File: src/rtl/uart_cmd_sequencer.sv
// Two-byte UART command sequencer: takes a command and an operand byte,
// updates the LED register and answers with a two-byte response.
module uart_cmd_sequencer #(
    parameter int unsigned TIMEOUT_CYCLES = 50000,
    parameter logic [7:0]  STATUS_CODE    = 8'h1F
) (
    input  logic       clock,
    input  logic       reset_n,
    input  logic [7:0] rx_data,
    input  logic       rx_done,
    input  logic       rx_err,
    output logic       rx_en,
    output logic [7:0] tx_data,
    output logic       tx_start,
    input  logic       tx_busy,
    input  logic       tx_done,
    output logic [2:0] led,
    output logic       busy,
    output logic [7:0] err_count
);

    localparam int unsigned TW          = (TIMEOUT_CYCLES > 1) ? $clog2(TIMEOUT_CYCLES) : 1;
    localparam logic [7:0]  CMD_STATUS  = 8'h01;
    localparam logic [7:0]  CMD_SET_LED = 8'h03;
    localparam logic [7:0]  RSP_ACK     = 8'hA5;
    localparam logic [7:0]  RSP_NAK     = 8'hEE;

    typedef enum logic [2:0] {
        ST_IDLE,
        ST_GET_OPERAND,
        ST_DECODE,
        ST_SEND,
        ST_WAIT_TX
    } state_t;

    state_t          r_state, w_state;
    logic [7:0]      r_cmd, w_cmd;
    logic [7:0]      r_operand, w_operand;
    logic [TW-1:0]   r_timeout, w_timeout;
    logic [7:0]      r_resp0, w_resp0;
    logic [7:0]      r_resp1, w_resp1;
    logic            r_idx, w_idx;
    logic [2:0]      r_led, w_led;
    logic            r_rx_en, w_rx_en;
    logic            r_busy, w_busy;
    logic            r_tx_start, w_tx_start;
    logic [7:0]      r_tx_data, w_tx_data;
    logic [7:0]      r_err_count, w_err_count;
    logic            w_err_inc;

    // State and output registers; reset dominates every other input.
    always_ff @(posedge clock) begin
        if (!reset_n) begin
            r_state     <= ST_IDLE;
            r_cmd       <= 8'h00;
            r_operand   <= 8'h00;
            r_timeout   <= '0;
            r_resp0     <= 8'h00;
            r_resp1     <= 8'h00;
            r_idx       <= 1'b0;
            r_led       <= 3'b000;
            r_rx_en     <= 1'b1;
            r_busy      <= 1'b0;
            r_tx_start  <= 1'b0;
            r_tx_data   <= 8'h00;
            r_err_count <= 8'h00;
        end else begin
            r_state     <= w_state;
            r_cmd       <= w_cmd;
            r_operand   <= w_operand;
            r_timeout   <= w_timeout;
            r_resp0     <= w_resp0;
            r_resp1     <= w_resp1;
            r_idx       <= w_idx;
            r_led       <= w_led;
            r_rx_en     <= w_rx_en;
            r_busy      <= w_busy;
            r_tx_start  <= w_tx_start;
            r_tx_data   <= w_tx_data;
            r_err_count <= w_err_count;
        end
    end

    // Next-state and next-output logic.
    always_comb begin
        w_state     = r_state;
        w_cmd       = r_cmd;
        w_operand   = r_operand;
        w_timeout   = r_timeout;
        w_resp0     = r_resp0;
        w_resp1     = r_resp1;
        w_idx       = r_idx;
        w_led       = r_led;
        w_tx_start  = 1'b0;
        w_tx_data   = r_tx_data;
        w_err_inc   = 1'b0;
        w_err_count = r_err_count;

        case (r_state)
            ST_IDLE: begin
                if (rx_err) begin
                    w_err_inc = 1'b1;
                end else if (rx_done) begin
                    w_cmd     = rx_data;
                    w_timeout = '0;
                    w_state   = ST_GET_OPERAND;
                end
            end
            ST_GET_OPERAND: begin
                // A byte arriving on the last allowed cycle still beats the timeout.
                if (rx_err) begin
                    w_err_inc = 1'b1;
                    w_state   = ST_IDLE;
                end else if (rx_done) begin
                    w_operand = rx_data;
                    w_state   = ST_DECODE;
                end else if (r_timeout == TW'(TIMEOUT_CYCLES - 1)) begin
                    w_err_inc = 1'b1;
                    w_state   = ST_IDLE;
                end else begin
                    w_timeout = r_timeout + TW'(1);
                end
            end
            ST_DECODE: begin
                w_idx   = 1'b0;
                w_state = ST_SEND;
                case (r_cmd)
                    CMD_STATUS: begin
                        w_resp0 = STATUS_CODE;
                        w_resp1 = {5'b00000, r_led};
                    end
                    CMD_SET_LED: begin
                        w_led   = r_operand[2:0];
                        w_resp0 = RSP_ACK;
                        w_resp1 = r_operand;
                    end
                    default: begin
                        w_resp0 = RSP_NAK;
                        w_resp1 = r_cmd;
                    end
                endcase
            end
            ST_SEND: begin
                if (!tx_busy) begin
                    w_tx_start = 1'b1;
                    w_tx_data  = r_idx ? r_resp1 : r_resp0;
                    w_state    = ST_WAIT_TX;
                end
            end
            ST_WAIT_TX: begin
                if (tx_done) begin
                    if (!r_idx) begin
                        w_idx   = 1'b1;
                        w_state = ST_SEND;
                    end else begin
                        w_state = ST_IDLE;
                    end
                end
            end
            default: w_state = ST_IDLE;
        endcase

        if (w_err_inc && (r_err_count != 8'hFF)) begin
            w_err_count = r_err_count + 8'd1;
        end

        w_rx_en = (w_state == ST_IDLE) || (w_state == ST_GET_OPERAND);
        w_busy  = !w_rx_en;
    end

    assign rx_en     = r_rx_en;
    assign busy      = r_busy;
    assign tx_start  = r_tx_start;
    assign tx_data   = r_tx_data;
    assign led       = r_led;
    assign err_count = r_err_count;

endmodule

File: config.mk
export PLATFORM = asap7
export DESIGN_NAME = uart_cmd_sequencer
export DESIGN_NICKNAME = d
export VERILOG_FILES = /design/src/rtl/uart_cmd_sequencer.sv
export SDC_FILE = /design/constraint.sdc
export NUM_CORES = 1
export LEC_CHECK = 0
export ABC_AREA = 1
export BUFFER_PORTS_ARGS = -buffer_cell BUFx2_ASAP7_75t_R
export CORE_ASPECT_RATIO = 1.1
export CORE_UTILIZATION = 45
export CORNER = TC
export CTS_BUF_LIST = BUFx8_ASAP7_75t_R
export DETAILED_ROUTE_END_ITERATION = 16
export MAX_ROUTING_LAYER = M5
export PLACE_DENSITY = 0.68
export RECOVER_POWER = 50
export SLEW_MARGIN = 20
export SYNTH_ARGS = -nofsm -noshare
export SYNTH_HDL_FRONTEND = slang
export SYNTH_SLANG_ARGS = --single-unit
export TNS_END_PERCENT = 30
File: constraint.sdc
# times in ps, capacitances in fF
create_clock -name clock -period 320 [get_ports clock]
set_input_delay 64 -clock clock [delete_from_list [all_inputs] [get_ports clock]]
set_output_delay 64 -clock clock [all_outputs]
set_load 0.5 [all_outputs]
Word level (Yosys, flattened, before mapping). Index checks and enable logic that the tools add are counted.

Logic and storage cells: 72. Flip-flop bits (word level): 74.

Mux-type cells: 26. Reductions and logical operators: 14. Eq/ne operators: 15. Add/subtract/negate cells: 2. Bitwise gates (word level): 2.

Operators with widths (number): $mux 16 (5); $pmux 16 s2 (1); $pmux 8 s2 (2); $mux 3 (7); $add 16x1->16 const B (1); $eq 16x16->1 const B (1); $pmux 3 s5 (1); $ne 2x2->1 const B (6); $add 8x1->8 const B (1); $eq 8x1->1 const B (1); $eq 8x2->1 const B (1); $mux 8 (1); $ne 8x8->1 const B (1); $reduce_and 2->1 (4); $eq 3x1->1 const B (2); $eq 3x2->1 const B (2); $logic_not 3->1 (2); $mux 1 (6); $reduce_and 3->1 (2); $reduce_and 6->1 (1); $pmux 1 s2 (2); $reduce_bool 2->1 (2); $eq 3x3->1 const B (1); $mux 2 (1); 4 further kinds (5).

Logic depth before layout (Yosys ltp). Gate-level depths: netlist of the first run.

Depth in word-level cells: 8. Gate-level depth with buffers: 10. Gate-level depth less buffers: 8.

Worst setup path before layout of the first run. No wires, ideal clock.

Path kind: reg-to-reg. From: register r_state[2]. To: register r_timeout[11]. Path slack: 26.7 ps. Clock period less this slack: 293.3 ps. Required time: 298.5 ps. Library setup time: 21.5 ps. Arrival: 271.8 ps. Cell stages (with the launch flop): 10. Cells stage by stage: DFFHQNx1 -> INVx2 -> NOR2x2 -> OAI21x1 -> NAND2x1 -> NOR2x1 -> AOI21x1 -> BUFx6f -> NAND2x1 -> AOI21x1.

Longest elaborated chain between the ends: 3.

RTL lines: start, declared (line 36) `state_t r_state, w_state;`; start signal, assigned (line 68) `r_state <= w_state;`; $eq 3x1->1 / $logic_not 3->1 (equally long branches) (line 99) `case (r_state)`; $ne 2x2->1 (no source line) / $reduce_bool 2->1 (equally long branches); $reduce_and 6->1 (no source line); end signal, assigned (line 71) `r_timeout <= w_timeout;`; end, declared (line 39) `logic [TW-1:0] r_timeout, w_timeout;`.

Several ways; a longest one is shown, not always the timed one. A chain may end at the register's enable or synchronous reset.

Final worst setup path of the first run.
From: register r_state[2]. To: register r_timeout[13].

Same word-level chain as after synthesis.

==> results.txt, run 1 <==
* Status: finished clean
* Highest fanout seen on the critical path: 7
- Proportion of power drawn by combinational gates: 0.123
- The first routing iteration left 44 violations.
* Share of post-route cells with drive strength above 1: 0.266
* Power spent charging and discharging nets: 0.142 mW
* Slew margin rel.: 0.587
- Across every metal layer, demand over resource in global routing totals 0.0891.
* Commonest cells after routing, fill and taps aside: DFFHQNx1_ASAP7_75t_R (72), INVx1_ASAP7_75t_R (67), NAND2x1_ASAP7_75t_R (67)
- The worst setup path is launched from a flip-flop.
- Layout-stage area growth over the synthesis result: 12.0%
* Post-route DRC: 0
- Derived from the worst setup path, the maximum achievable clock frequency is 3440 MHz.
* Sum of buffers and inverters on the critical path: 3
- For the final routed database, the setup TNS stands at 0 ps.
- The congestion estimate from routability-driven global placement came to 0.595.
* Pins Over Slew Limit: 0
* Count of nets after finishing: 545
- In this run the horizontal extent of the chip is 13.0 um.
- Post-synthesis cell area: 59.8 sq um
- The startpoint identified for the worst hold timing path is rx_data[3].
* Internal power component: 0.415 mW
- The wire-length estimate of the detail-placed layout is 746 um.
- For this run, the slowest stage of the critical path takes 76 ps.
- Dividing the detail-routed wire length by the instance count gives 1.57 um.
* Slowest CP cell: DFFHQNx1_ASAP7_75t_R
- First-pass GRT wire length: 1640 um
* Most common cell after layout, fill and taps aside: DFFHQNx1_ASAP7_75t_R
- Of the total power, the clock network draws 0.366.
* Setup-violating endpoint count in the final report: 0
- Die footprint: 183 sq um
- Net count after synthesis: 500
- Core area: 130 sq um
- Tracing the worst setup path back leads to its startpoint at r_state[2].
- Critical Path, Cell by Cell: INVx1, NOR2x2, OAI21x1, NAND3x2, INVx2, OAI21x1, BUFx3, OAI21x1, NOR2x1
- The most numerous cell type found on the critical path is OAI21x1_ASAP7_75t_R.
- In this run, post-CTS repair resized a total of 0 instances.
- After clock tree synthesis, the setup repair step added 0 buffers.
- Data arrives at the worst endpoint at 331 ps.
* Tightest Hold Check Type: primary input to flip-flop
* Hold buffer count at CTS: 0
* Storage element area: 21.0 sq um
- CTS sink count: 72
* Final number of hold-violating endpoints: 0
- CTS max path bufs: 2
* #FFs+latches synth: 72
- # Max-Cap Violations: 0
* Number of buffers created by CTS: 9
- For this run, the detailed router's first-pass iteration total came to 3.
* Path type of the worst setup path: flip-flop to flip-flop
- Final ANT Viol Nets: 0
* Power density normalized to cell area: 8320 nW/um^2
* Buffers added on ports: 35
- The layout has 727 filler cells.
* Clock tree from TritonCTS: done
* Worst r2r src: r_state[2]
- Worst slack at placement: 21.6 ps
* CP Capture Type: flip-flop
- The via count of the first global-routing pass came to 3,733.
- Entering global routing, the biggest net connects 35 pins.
- For the worst-skew pair, the clock arrives at the later sink with an insertion delay of 53 ps.
- Period utilisation layout: 0.909
- Final Skew: 2.78 ps
* Root cell of the clock tree: BUFx8_ASAP7_75t_R
* Footprint of the multi-input gates: 33.8 sq um
* Synth unique cells: 26
- For this run, the register share of the synthesized area comes to 0.351.
* Initial core utilization: 0.459
- For this run the aggregate overflow at the end of global routing stands at 0.
- Total detailed-routing wirelength: 974 um
* Total power draw: 0.556 mW
- Synthesis produced a netlist whose cell count is 486.
- Row generation in the floorplan step produced 44 rows.
* Setup repair after global routing missed its margin: false
* CP Data Required Time: 360 ps
* Switching power share of the total: 0.255
- The cell family contributing the most delay on the critical path is buffers and inverters.
- Final critical path time including I/O delays and setup: 291 ps
* Number of diodes: 0
- Final setup slack of the worst path: 29.2 ps
- Detailed routing inserted a total of 3,803 vias.
* Clock transition at the registers of the reported paths: 15 ps
- Ys Warns: 1
* Height of the die: 14.1 um
- For the pin with the worst max-slew slack, the measured transition is 132 ps.
- Fraction of power consumed by sequential logic: 0.512
- Averaged over all synthesized cells, the footprint is 0.123 sq um.
- Number of vias per cell: 6.11
- Number of top-level pins: 36
* H-tree depth: 3
- Peak supply drop: 4190 uV
* Static power due to leakage: 60.8 nW
* Fraction of the core area covered by cells at the end of the flow: 0.514
cell families (layout without fill, tap and decap cells):
| kind of cell | after synthesis | after routing | share of synthesized area |
|---|---|---|---|
| simple gates | 182 | 182 | 0.300 |
| compound gates | 131 | 131 | 0.241 |
| buf+inv | 92 | 140 | 0.0829 |
| flops | 72 | 72 | 0.351 |
| xor+xnor | 9 | 9 | 0.0241 |
power by group through the flow:
stage	logic [mW]	clock network [mW]	registers (mW)
CTS	0.0692	0.208	0.285
global route	0.0720	0.215	0.285
finish	0.0684	0.203	0.285
global placement	0.0681	0	0.293
detailed placement	0.0689	0	0.293
floorplan	0.0578	0	0.292
cells in the mapped netlist:
| master | count | area [sq um] |
|---|---|---|
| NAND2x1_ASAP7_75t_R | 67 | 5.86 |
| BUFx4f_ASAP7_75t_R | 1 | 0.117 |
| OAI21x1_ASAP7_75t_R | 20 | 2.33 |
| OA211x2_ASAP7_75t_R | 14 | 1.63 |
| NAND3x2_ASAP7_75t_R | 2 | 0.583 |
| AO21x1_ASAP7_75t_R | 21 | 1.84 |
| AOI221x1_ASAP7_75t_R | 1 | 0.204 |
| AND2x2_ASAP7_75t_R | 13 | 1.14 |
| NAND3x1_ASAP7_75t_R | 14 | 2.25 |
| AOI21x1_ASAP7_75t_R | 50 | 5.83 |
| AND4x1_ASAP7_75t_R | 1 | 0.102 |
| AND3x1_ASAP7_75t_R | 13 | 1.14 |
| OA21x2_ASAP7_75t_R | 24 | 2.45 |
| NOR2x1_ASAP7_75t_R | 55 | 4.81 |
| OR3x1_ASAP7_75t_R | 6 | 0.525 |
| BUFx2_ASAP7_75t_R | 17 | 1.24 |
| NOR2x2_ASAP7_75t_R | 3 | 0.437 |
| XOR2x2_ASAP7_75t_R | 9 | 1.44 |
| NOR3x1_ASAP7_75t_R | 2 | 0.321 |
| DFFHQNx1_ASAP7_75t_R | 72 | 21.0 |
| INVx1_ASAP7_75t_R | 67 | 2.93 |
| AOI22x1_ASAP7_75t_R | 1 | 0.146 |
| BUFx6f_ASAP7_75t_R | 3 | 0.437 |
| INVx2_ASAP7_75t_R | 4 | 0.233 |
| OR4x1_ASAP7_75t_R | 2 | 0.204 |
| NAND2x2_ASAP7_75t_R | 4 | 0.583 |
path summary, 6_finish.rpt:
check	slack (ps)	cells past startpoint	endpoint
min	44	2	r_operand[3]
max reg2reg	29	9	r_timeout[13]
max	29	9	r_timeout[13]
min reg2reg	64	1	r_resp0[3]
metrics by stage:
stage	instances	hold WS [ps]	instance area [sq um]
after global placement	608	62.0	65.0
after CTS	622	42.6	67.0
final	622	44.2	66.9
after detailed placement	608	63.7	65.0
after floorplan	486	58.8	59.8
after global routing	622	41.6	66.9
layout make-up:
| type | count | area share |
|---|---|---|
| clock inverter | 4 | 0.00392 |
| clock buffer | 10 | 0.0261 |
| sequential | 72 | 0.314 |
| multi-input combinational | 322 | 0.505 |
| inverter | 71 | 0.0473 |
| timing repair buffer | 55 | 0.0651 |
| tap | 88 | 0.0383 |
layer usage:
layer | vias to the layer above | GRT usage | wire length, um
M3 | 106 | 0.138 | 483
M1 | 1646 | - | -
M2 | 2026 | 0.149 | 399
M4 | 25 | 0.0201 | 64
M7 | - | - | 0
M6 | 0 | - | 0
M5 | 0 | 0.0264 | 27
flip-flops by register name (all words and copies together) (netlist names), 3 cells and up:
signal     count
r_resp1        8
r_timeout     16
r_cmd          8
led            3
err_count      8
r_state        3
r_operand      8
tx_data        8
r_resp0        6
Note: power is estimated with default switching activity, not from simulation.
==> run 2: changes to the inputs <==
--- a/config.mk
+++ b/config.mk
@@ -10,7 +10,7 @@
 export CORE_ASPECT_RATIO = 1.1
 export CORE_UTILIZATION = 45
 export CORNER = TC
-export CTS_BUF_LIST = BUFx8_ASAP7_75t_R
+export CTS_BUF_LIST = BUFx16f_ASAP7_75t_R
 export DETAILED_ROUTE_END_ITERATION = 16
 export MAX_ROUTING_LAYER = M5
 export PLACE_DENSITY = 0.68
==> run 2 against run 1 <==
Setup slack hardly changed. Critical path depth did not move. Sequential share of layout area down 0.56 points. Total power up 20%. Cell count did not move. Non-clock buffer count did not move. Global-route usage grew 0.066 points. Register-to-register slack is essentially flat. Via count barely moved. Critical endpoint unchanged. Largest power group is now the clock network.
==> results.txt, run 2 (synthesized netlist as in run 1, its figures left out) <==
- Arrival time at the worst endpoint: 331 ps (about the same)
* Critical Path, Cell by Cell: NAND2x2, NOR2x2, NAND2x2, NAND3x2, INVx2, OAI21x1, BUFx3, OAI21x1, NOR2x1 (was INVx1, NOR2x2, OAI21x1, NAND3x2, INVx2, OAI21x1, BUFx3, OAI21x1, NOR2x1)
- Setup repair after global routing missed its margin: false (unchanged)
- Final instance area: 68.1 sq um (was 66.9 sq um)
- The slew of the pin with the lowest slew margin was 132 ps (about the same).
- The sum of net half-perimeters after detailed placement was 746 um (unchanged).
* Final Skew: 3.56 ps (was 2.78 ps)
* Number of diodes: 0 (unchanged)
- Die outline width: 13.0 um (unchanged)
* Highest fanout seen on the critical path: 7 (unchanged)
* Hold buffer count at CTS: 0 (unchanged)
- The total setup violations reported at the end of the flow was 0 (unchanged).
* Power density normalized to cell area: 9760 nW/um^2 (was 8320 nW/um^2)
- The post-detailed-placement cell area is 65.0 sq um (unchanged).
- Worst skew pair latency: 47 ps (was 53 ps)
- The area of the die came to 183 sq um (unchanged).
- The vertical die dimension came to 14.1 um (unchanged).
- The initial standard-cell utilization of the core is 0.459 (unchanged).
- Commonest cells after routing, fill and taps aside: DFFHQNx1_ASAP7_75t_R (72), NAND2x1_ASAP7_75t_R (67), INVx1_ASAP7_75t_R (66) (was DFFHQNx1_ASAP7_75t_R (72), INVx1_ASAP7_75t_R (67), NAND2x1_ASAP7_75t_R (67))
* Core area: 130 sq um (unchanged)
- Largest register FFs: 16 (unchanged)
* Critical path launch point type: flip-flop (unchanged)
- The critical path's largest stage delay was 75 ps (was 76 ps).
- The sum of routed wire length over all layers came to 975 um (was 974 um).
- The part of the power in the clock network came to 0.466 (was 0.366).
- Total routing usage reported by global routing: 0.0898 (was 0.0891)
* Worst r2r src: r_state[2] (unchanged)
- Root cell of the clock tree: BUFx16f_ASAP7_75t_R (was BUFx8_ASAP7_75t_R)
- Final number of hold-violating endpoints: 0 (unchanged)
* Share of post-route cells with drive strength above 1: 0.268 (was 0.266)
- The register ranked first by flip-flop count was r_timeout (unchanged).
* Setup bufs post-CTS: 0 (unchanged)
* Clock transition at the registers of the reported paths: 10 ps (was 15 ps)
- The number of routed nets with antenna violations was 0 (unchanged).
- M4 usage in global routing: 0.0214 (was 0.0201)
- The net switching power figure was 0.161 mW (was 0.142 mW).
- The utilization after layout was 0.523 (was 0.514).
- Overall overflow remaining after global route: 0 (unchanged)
- The detailed-route DRC error count came to 0 (unchanged).
- Static power due to leakage: 63.1 nW (was 60.8 nW)
* First-pass GRT wire length: 1650 um (was 1640 um)
* Detailed-routing iteration count for the pre-antenna-repair pass: 3 (unchanged)
* Number of vias per cell: 6.12 (was 6.11)
* Number of cells on the worst reg-to-reg path: 9 (unchanged)
* Layout-stage area growth over the synthesis result: 14.0% (was 12.0%)
* Number of fillers in the final layout: 722 (was 727)
- The TritonCTS clock tree was done (unchanged).
- The switching part of the total power was 0.242 (was 0.255).
- # Max-Cap Violations: 0 (unchanged)
- The last element of the critical path is r_timeout[13] (unchanged).
- Row count: 44 (unchanged)
* M3 Resource Use GR: 0.139 (was 0.138)
- The highest-utilization routing layer at the global route stage is M2 (unchanged).
- The highest achievable clock rate is 3440 MHz (about the same).
- The post-route fraction of the period consumed by the critical path is 0.909 (about the same).
* Number of buffers created by CTS: 9 (unchanged)
- The number of buffers on the longest clock path came to 2 (unchanged).
- Endpoint of the lowest-slack register-to-register path: r_timeout[13] (unchanged)
- Tightest Hold Check Type: primary input to flip-flop (unchanged)
- The setup TNS came to 0 ps (unchanged).
- The relative contribution of sequential cells to total power came to 0.432 (was 0.512).
* Proportion of power drawn by combinational gates: 0.103 (was 0.123)
- Buffers added on ports: 35 (unchanged)
- The I/O pin count is 36 (unchanged).
- DR vias: 3,805 (was 3,803)
- Internal power component: 0.504 mW (was 0.415 mW)
- The total number of clock tree sinks is 72 (unchanged).
* Status: finished clean (unchanged)
* Flop2flop setup slack: 29 ps (about the same)
- Global routing M2 resource utilization: 0.150 (was 0.149)
* Slew margin rel.: 0.586 (was 0.587)
- Count of nets after finishing: 545 (unchanged)
- The quantity of gates resized following cts came to 0 (unchanged).
* Average wire length per cell after detail routing: 1.57 um (about the same)
* Vias in the first global route: 3,751 (was 3,733)
- The cell at the slowest stage of the critical path is DFFHQNx1_ASAP7_75t_R (unchanged).
- The number of levels the H-tree was split into is 3 (unchanged).
* Final critical path time including I/O delays and setup: 291 ps (about the same)
- The DRC violation total after the first TritonRoute iteration came to 46 (was 44).
- Peak supply drop: 4770 uV (was 4190 uV)
- Final RePlAce weighted congestion: 0.595 (unchanged)
* Setup crit start: r_state[2] (unchanged)
- The commonest non-fill, non-tap cell in the layout is DFFHQNx1_ASAP7_75t_R (unchanged).
- The endpoint class of the critical path is a flip-flop (unchanged).
* Largest net degree at the start of global routing: 35 (unchanged)
- CP Data Required Time: 360 ps (about the same)
* Pins Over Slew Limit: 0 (unchanged)
- The classification of the worst setup path is flip-flop to flip-flop (unchanged).
[run 2: cell types whose count changed in the layout (fill, tap and decap cells not counted), sizes merged]
cell	delta
INV	+1
BUF	-1
[run 2: power by group through the flow]
stage          clock network, mW  registers (mW)  logic, mW
4_1_cts                    0.313           0.287     0.0692
2_1_floorplan                  0           0.292     0.0578
3_5_place_dp                   0           0.293     0.0689
5_1_grt                    0.322           0.287     0.0721
3_3_place_gp                   0           0.293     0.0681
6_report                   0.310           0.287     0.0683
[run 2: final cells by class]
class	count	area, sq um	share of cell area
clock buffers	9	2.89	0.0424
clock inverters	5	0.321	0.00471
inverters	71	3.18	0.0467
repair buffers	55	4.36	0.0640
well taps	88	2.57	0.0377
multi-input cells	322	33.8	0.496
flip-flops and latches	72	21.0	0.308
[run 2: stage by stage]
stage	std cells	total power, mW	setup WS, ps	hold WS, ps
global route	622	0.681	12.0	50.4
floorplan	486	0.350	26.7	58.8
detailed placement	608	0.362	21.6	63.7
global placement	608	0.361	24.7	62.0
CTS	622	0.669	26.9	49.5
finish	622	0.665	29.2	51.7
[run 2: worst min path at each step]
| stage | to | cells past startpoint | start | slack [ps] |
|---|---|---|---|---|
| after floorplan | r_resp0[3] | 1 | r_resp0[3] | 59 |
| after global placement | r_resp0[3] | 1 | r_resp0[3] | 62 |
| after detailed placement | r_resp0[3] | 1 | r_resp0[3] | 64 |
| after CTS | r_operand[6] | 2 | rx_data[6] | 50 |
| after global routing | r_operand[0] | 2 | rx_data[0] | 50 |
| final | r_operand[3] | 2 | rx_data[3] | 52 |
[run 2: worst max-delay path: cells and delay by family (launching register included)]
| kind | cells | cell delay (ps) |
|---|---|---|
| AO/OA/AOI/OAI | 2 | 48 |
| AND/OR/NAND/NOR | 5 | 108 |
| buffers and inverters | 2 | 51 |
| flip-flops | 1 | 75 |
[run 2: layer usage]
layer | share of wire | routed length [um]
M2 | 0.42 | 407
M7 | 0 | 0
M6 | 0 | 0
M3 | 0.49 | 478
M4 | 0.062 | 60
M5 | 0.029 | 28
==> run 3: changes to the inputs <==
--- a/config.mk
+++ b/config.mk
@@ -6,12 +6,13 @@
 export NUM_CORES = 1
 export LEC_CHECK = 0
 export ABC_AREA = 1
+export ABC_CLOCK_PERIOD_IN_PS = 320
 export BUFFER_PORTS_ARGS = -buffer_cell BUFx2_ASAP7_75t_R
-export CORE_ASPECT_RATIO = 1.1
 export CORE_UTILIZATION = 45
 export CORNER = TC
 export CTS_BUF_LIST = BUFx16f_ASAP7_75t_R
 export DETAILED_ROUTE_END_ITERATION = 16
+export HOLD_SLACK_MARGIN = 8.0
 export MAX_ROUTING_LAYER = M5
 export PLACE_DENSITY = 0.68
 export RECOVER_POWER = 50
==> run 3 against run 2 <==
First-iteration DRC count is 96% higher. Sequential cell count unchanged. Total power up 10%. Setup slack worse by 12 ps. Critical path depth decreased by 1. Cell area increased by 0.45%. Clock power up 22%. Worst hold slack got worse by 1.3 ps. Register-to-register slack got worse by 12 ps. Sequential share of layout area down 0.14 points. Clock skew up 1.9 ps.
==> results.txt, run 3 (synthesized netlist as in run 1, its figures left out) <==
- Row count: 42 (was 44)
* CP max stage delay: 77 ps (was 75 ps)
- M4 routed WL: 68 um (was 60 um)
* Post-detailed-placement half-perimeter wirelength: 734 um (was 746 um)
- The M2 wire length is 442 um (was 407 um).
- Setup crit start: r_state[1] (was r_state[2])
- The quantity of gates resized following cts came to 0 (unchanged).
* CTS max path bufs: 2 (unchanged)
* M3 WL: 443 um (was 478 um)
- Status: finished clean (unchanged).
- Slew at the pin with the worst max-slew slack: 126 ps (was 132 ps)
- Die outline width: 13.5 um (was 13.0 um)
- The setup TNS was 0 ps (unchanged).
- Period utilisation layout: 0.947 (was 0.909)
- Critical Path, Cell by Cell: NAND2x1, NOR2x2, NAND2x2, NAND3x2, AOI21x1, BUFx3, NAND2x1, AOI21x1 (was NAND2x2, NOR2x2, NAND2x2, NAND3x2, INVx2, OAI21x1, BUFx3, OAI21x1, NOR2x1)
* Buffers added on ports: 35 (unchanged)
- The clock insertion delay at the later pin of the skew report came to 49 ps (was 47 ps).
* Detailed-routing iteration count for the pre-antenna-repair pass: 4 (was 3)
- Slew margin rel.: 0.608 (was 0.586)
* Number of diodes: 0 (unchanged)
- Total routing usage reported by global routing: 0.0910 (was 0.0898)
- The highest achievable clock rate came to 3300 MHz (was 3440 MHz).
- Tightest Hold Check Type: primary input to flip-flop (unchanged)
- CP Capture Type: flip-flop (unchanged)
- Peak supply drop: 4080 uV (was 4770 uV)
* Final Skew: 5.48 ps (was 3.56 ps)
- The layout filler cell count came to 693 (was 722).
- The largest fanout on the critical path is 13 (was 7).
- The final non-filler cell area is 68.4 sq um (was 68.1 sq um).
- Number of buffers created by CTS: 9 (unchanged)
- Final setup slack of the worst path: 17.1 ps (was 29.2 ps)
- The startpoint of the most critical register-to-register path was r_state[1] (was r_state[2]).
* Final ANT Viol Nets: 0 (unchanged)
- The number of violations of the max-capacitance limit was 0 (unchanged).
- Die footprint: 183 sq um (about the same)
- The number of levels the H-tree was split into is 3 (unchanged).
* Overall overflow remaining after global route: 0 (unchanged)
- The commonest non-fill, non-tap cell in the layout is DFFHQNx1_ASAP7_75t_R (unchanged).
- Root cell of the clock tree: BUFx16f_ASAP7_75t_R (unchanged)
- The launch instance of the worst min-delay path is rx_data[6] (was rx_data[3]).
* Share of post-route cells with drive strength above 1: 0.261 (was 0.268)
* Instance area after placement: 64.5 sq um (was 65.0 sq um)
- The growth of design area from synthesis to finish was 14.5% (was 14.0%).
* Total detailed-routing wirelength: 980 um (was 975 um)
* Slowest CP cell: DFFHQNx1_ASAP7_75t_R (unchanged)
- Hold buffer count at CTS: 0 (unchanged)
- The number of buffer and inverter instances along the worst setup path is 1 (was 2).
- Commonest cells after routing, fill and taps aside: DFFHQNx1_ASAP7_75t_R (72), INVx1_ASAP7_75t_R (68), NAND2x1_ASAP7_75t_R (68) (was DFFHQNx1_ASAP7_75t_R (72), NAND2x1_ASAP7_75t_R (67), INVx1_ASAP7_75t_R (66)).
* Largest delay contributor family on the critical path: simple AND/OR/NAND/NOR gates (unchanged)
- The number of buffers added for setup after CTS was 0 (unchanged).
- The via count is 3,870 (was 3,805).
* Endpoint of the lowest-slack register-to-register path: r_timeout[2] (was r_timeout[13])
- The minimum clock period was 303 ps (was 291 ps).
- The routed length per instance is 1.59 um (was 1.57 um).
- Largest net degree at the start of global routing: 35 (unchanged)
- Clock transition at the registers of the reported paths: 10 ps (about the same)
- The power per standard cell area was 10,700 nW/um^2 (was 9760 nW/um^2).
- CTS sink count: 72 (unchanged)
* Post-Route Hold Slack: 50.4 ps (was 51.7 ps)
- The via-per-instance ratio came to 6.27 (was 6.12).
- The total number of nets in the final design came to 542 (was 545).
* Largest register FFs: 16 (unchanged)
- The startpoint type of the worst setup path is a flip-flop (unchanged).
- Number of top-level pins: 36 (unchanged)
* Setup repair after global routing missed its margin: false (unchanged)
- Final RePlAce weighted congestion: 0.569 (was 0.595)
- Vias in the first global route: 3,743 (was 3,751)
- Number of cells on the worst reg-to-reg path: 8 (was 9)
- The classification of the worst setup path was flip-flop to flip-flop (unchanged).
* Clock tree from TritonCTS: done (unchanged)
* Arrival time at the worst endpoint: 335 ps (was 331 ps)
- Register with the highest flop count: r_timeout (unchanged)
- First-pass GRT wire length: 1650 um (unchanged)
* Hold Crit Endpoint: r_cmd[6] (was r_operand[3])
* Core area: 130 sq um (about the same)
- Total power draw: 0.732 mW (was 0.665 mW)
- Post-route DRC: 0 (unchanged)
* Final number of hold-violating endpoints: 0 (unchanged)
* Worst slack at placement: 20.7 ps (was 21.6 ps)
* Pins Over Slew Limit: 0 (unchanged)
- Flop2flop setup slack: 17 ps (was 29 ps)
* Number of stages on the worst hold path: 2 (unchanged)
* Setup-violating endpoint count in the final report: 0 (unchanged)
* Height of the die: 13.5 um (was 14.1 um)
- The total leakage power came to 63.6 nW (was 63.1 nW).
- Initial core utilization: 0.460 (was 0.459)
* CP Data Required Time: 352 ps (was 360 ps)
- Iteration-0 DRC Markers: 90 (was 46)
-- run 3: per-layer routing --
| layer | vias up | track usage | part of all wire |
|---|---|---|---|
| M7 | - | - | 0 |
| M6 | 0 | - | 0 |
| M5 | 0 | 0.0231 | 0.026 |
| M4 | 25 | 0.0234 | 0.069 |
| M3 | 122 | 0.128 | 0.45 |
| M2 | 2080 | 0.168 | 0.45 |
| M1 | 1643 | - | - |
-- run 3: stage by stage --
step,utilization,instances
6_report,0.527,617
5_1_grt,0.527,617
4_1_cts,0.528,617
3_5_place_dp,0.497,601
3_3_place_gp,0.497,601
2_1_floorplan,-,486
-- run 3: cell type report --
class                   instances  area, sq um  share of cell area
well taps                      84         2.45              0.0358
flip-flops and latches         72         21.0               0.307
inverters                      71         3.18              0.0464
clock buffers                  12         3.85              0.0562
clock inverters                 4        0.219             0.00320
multi-input cells             322         33.8               0.493
repair buffers                 52         3.98              0.0582
-- run 3: worst max path at each step --
stage | end | slack, ps | depth (start not counted)
after CTS | r_timeout[2] | 23 | 9
after global placement | r_timeout[7] | 25 | 10
after global routing | r_timeout[5] | 7 | 8
final | r_timeout[2] | 17 | 8
after floorplan | r_timeout[11] | 27 | 9
after detailed placement | r_timeout[4] | 21 | 9
-- run 3: where the power goes --
group | total, mW | leakage (nW) | internal (mW) | switching [mW]
clock network | 0.378 | 6.32 | 0.259 | 0.120
logic | 0.0665 | 41.5 | 0.0253 | 0.0411
registers | 0.287 | 15.8 | 0.281 | 0.00667
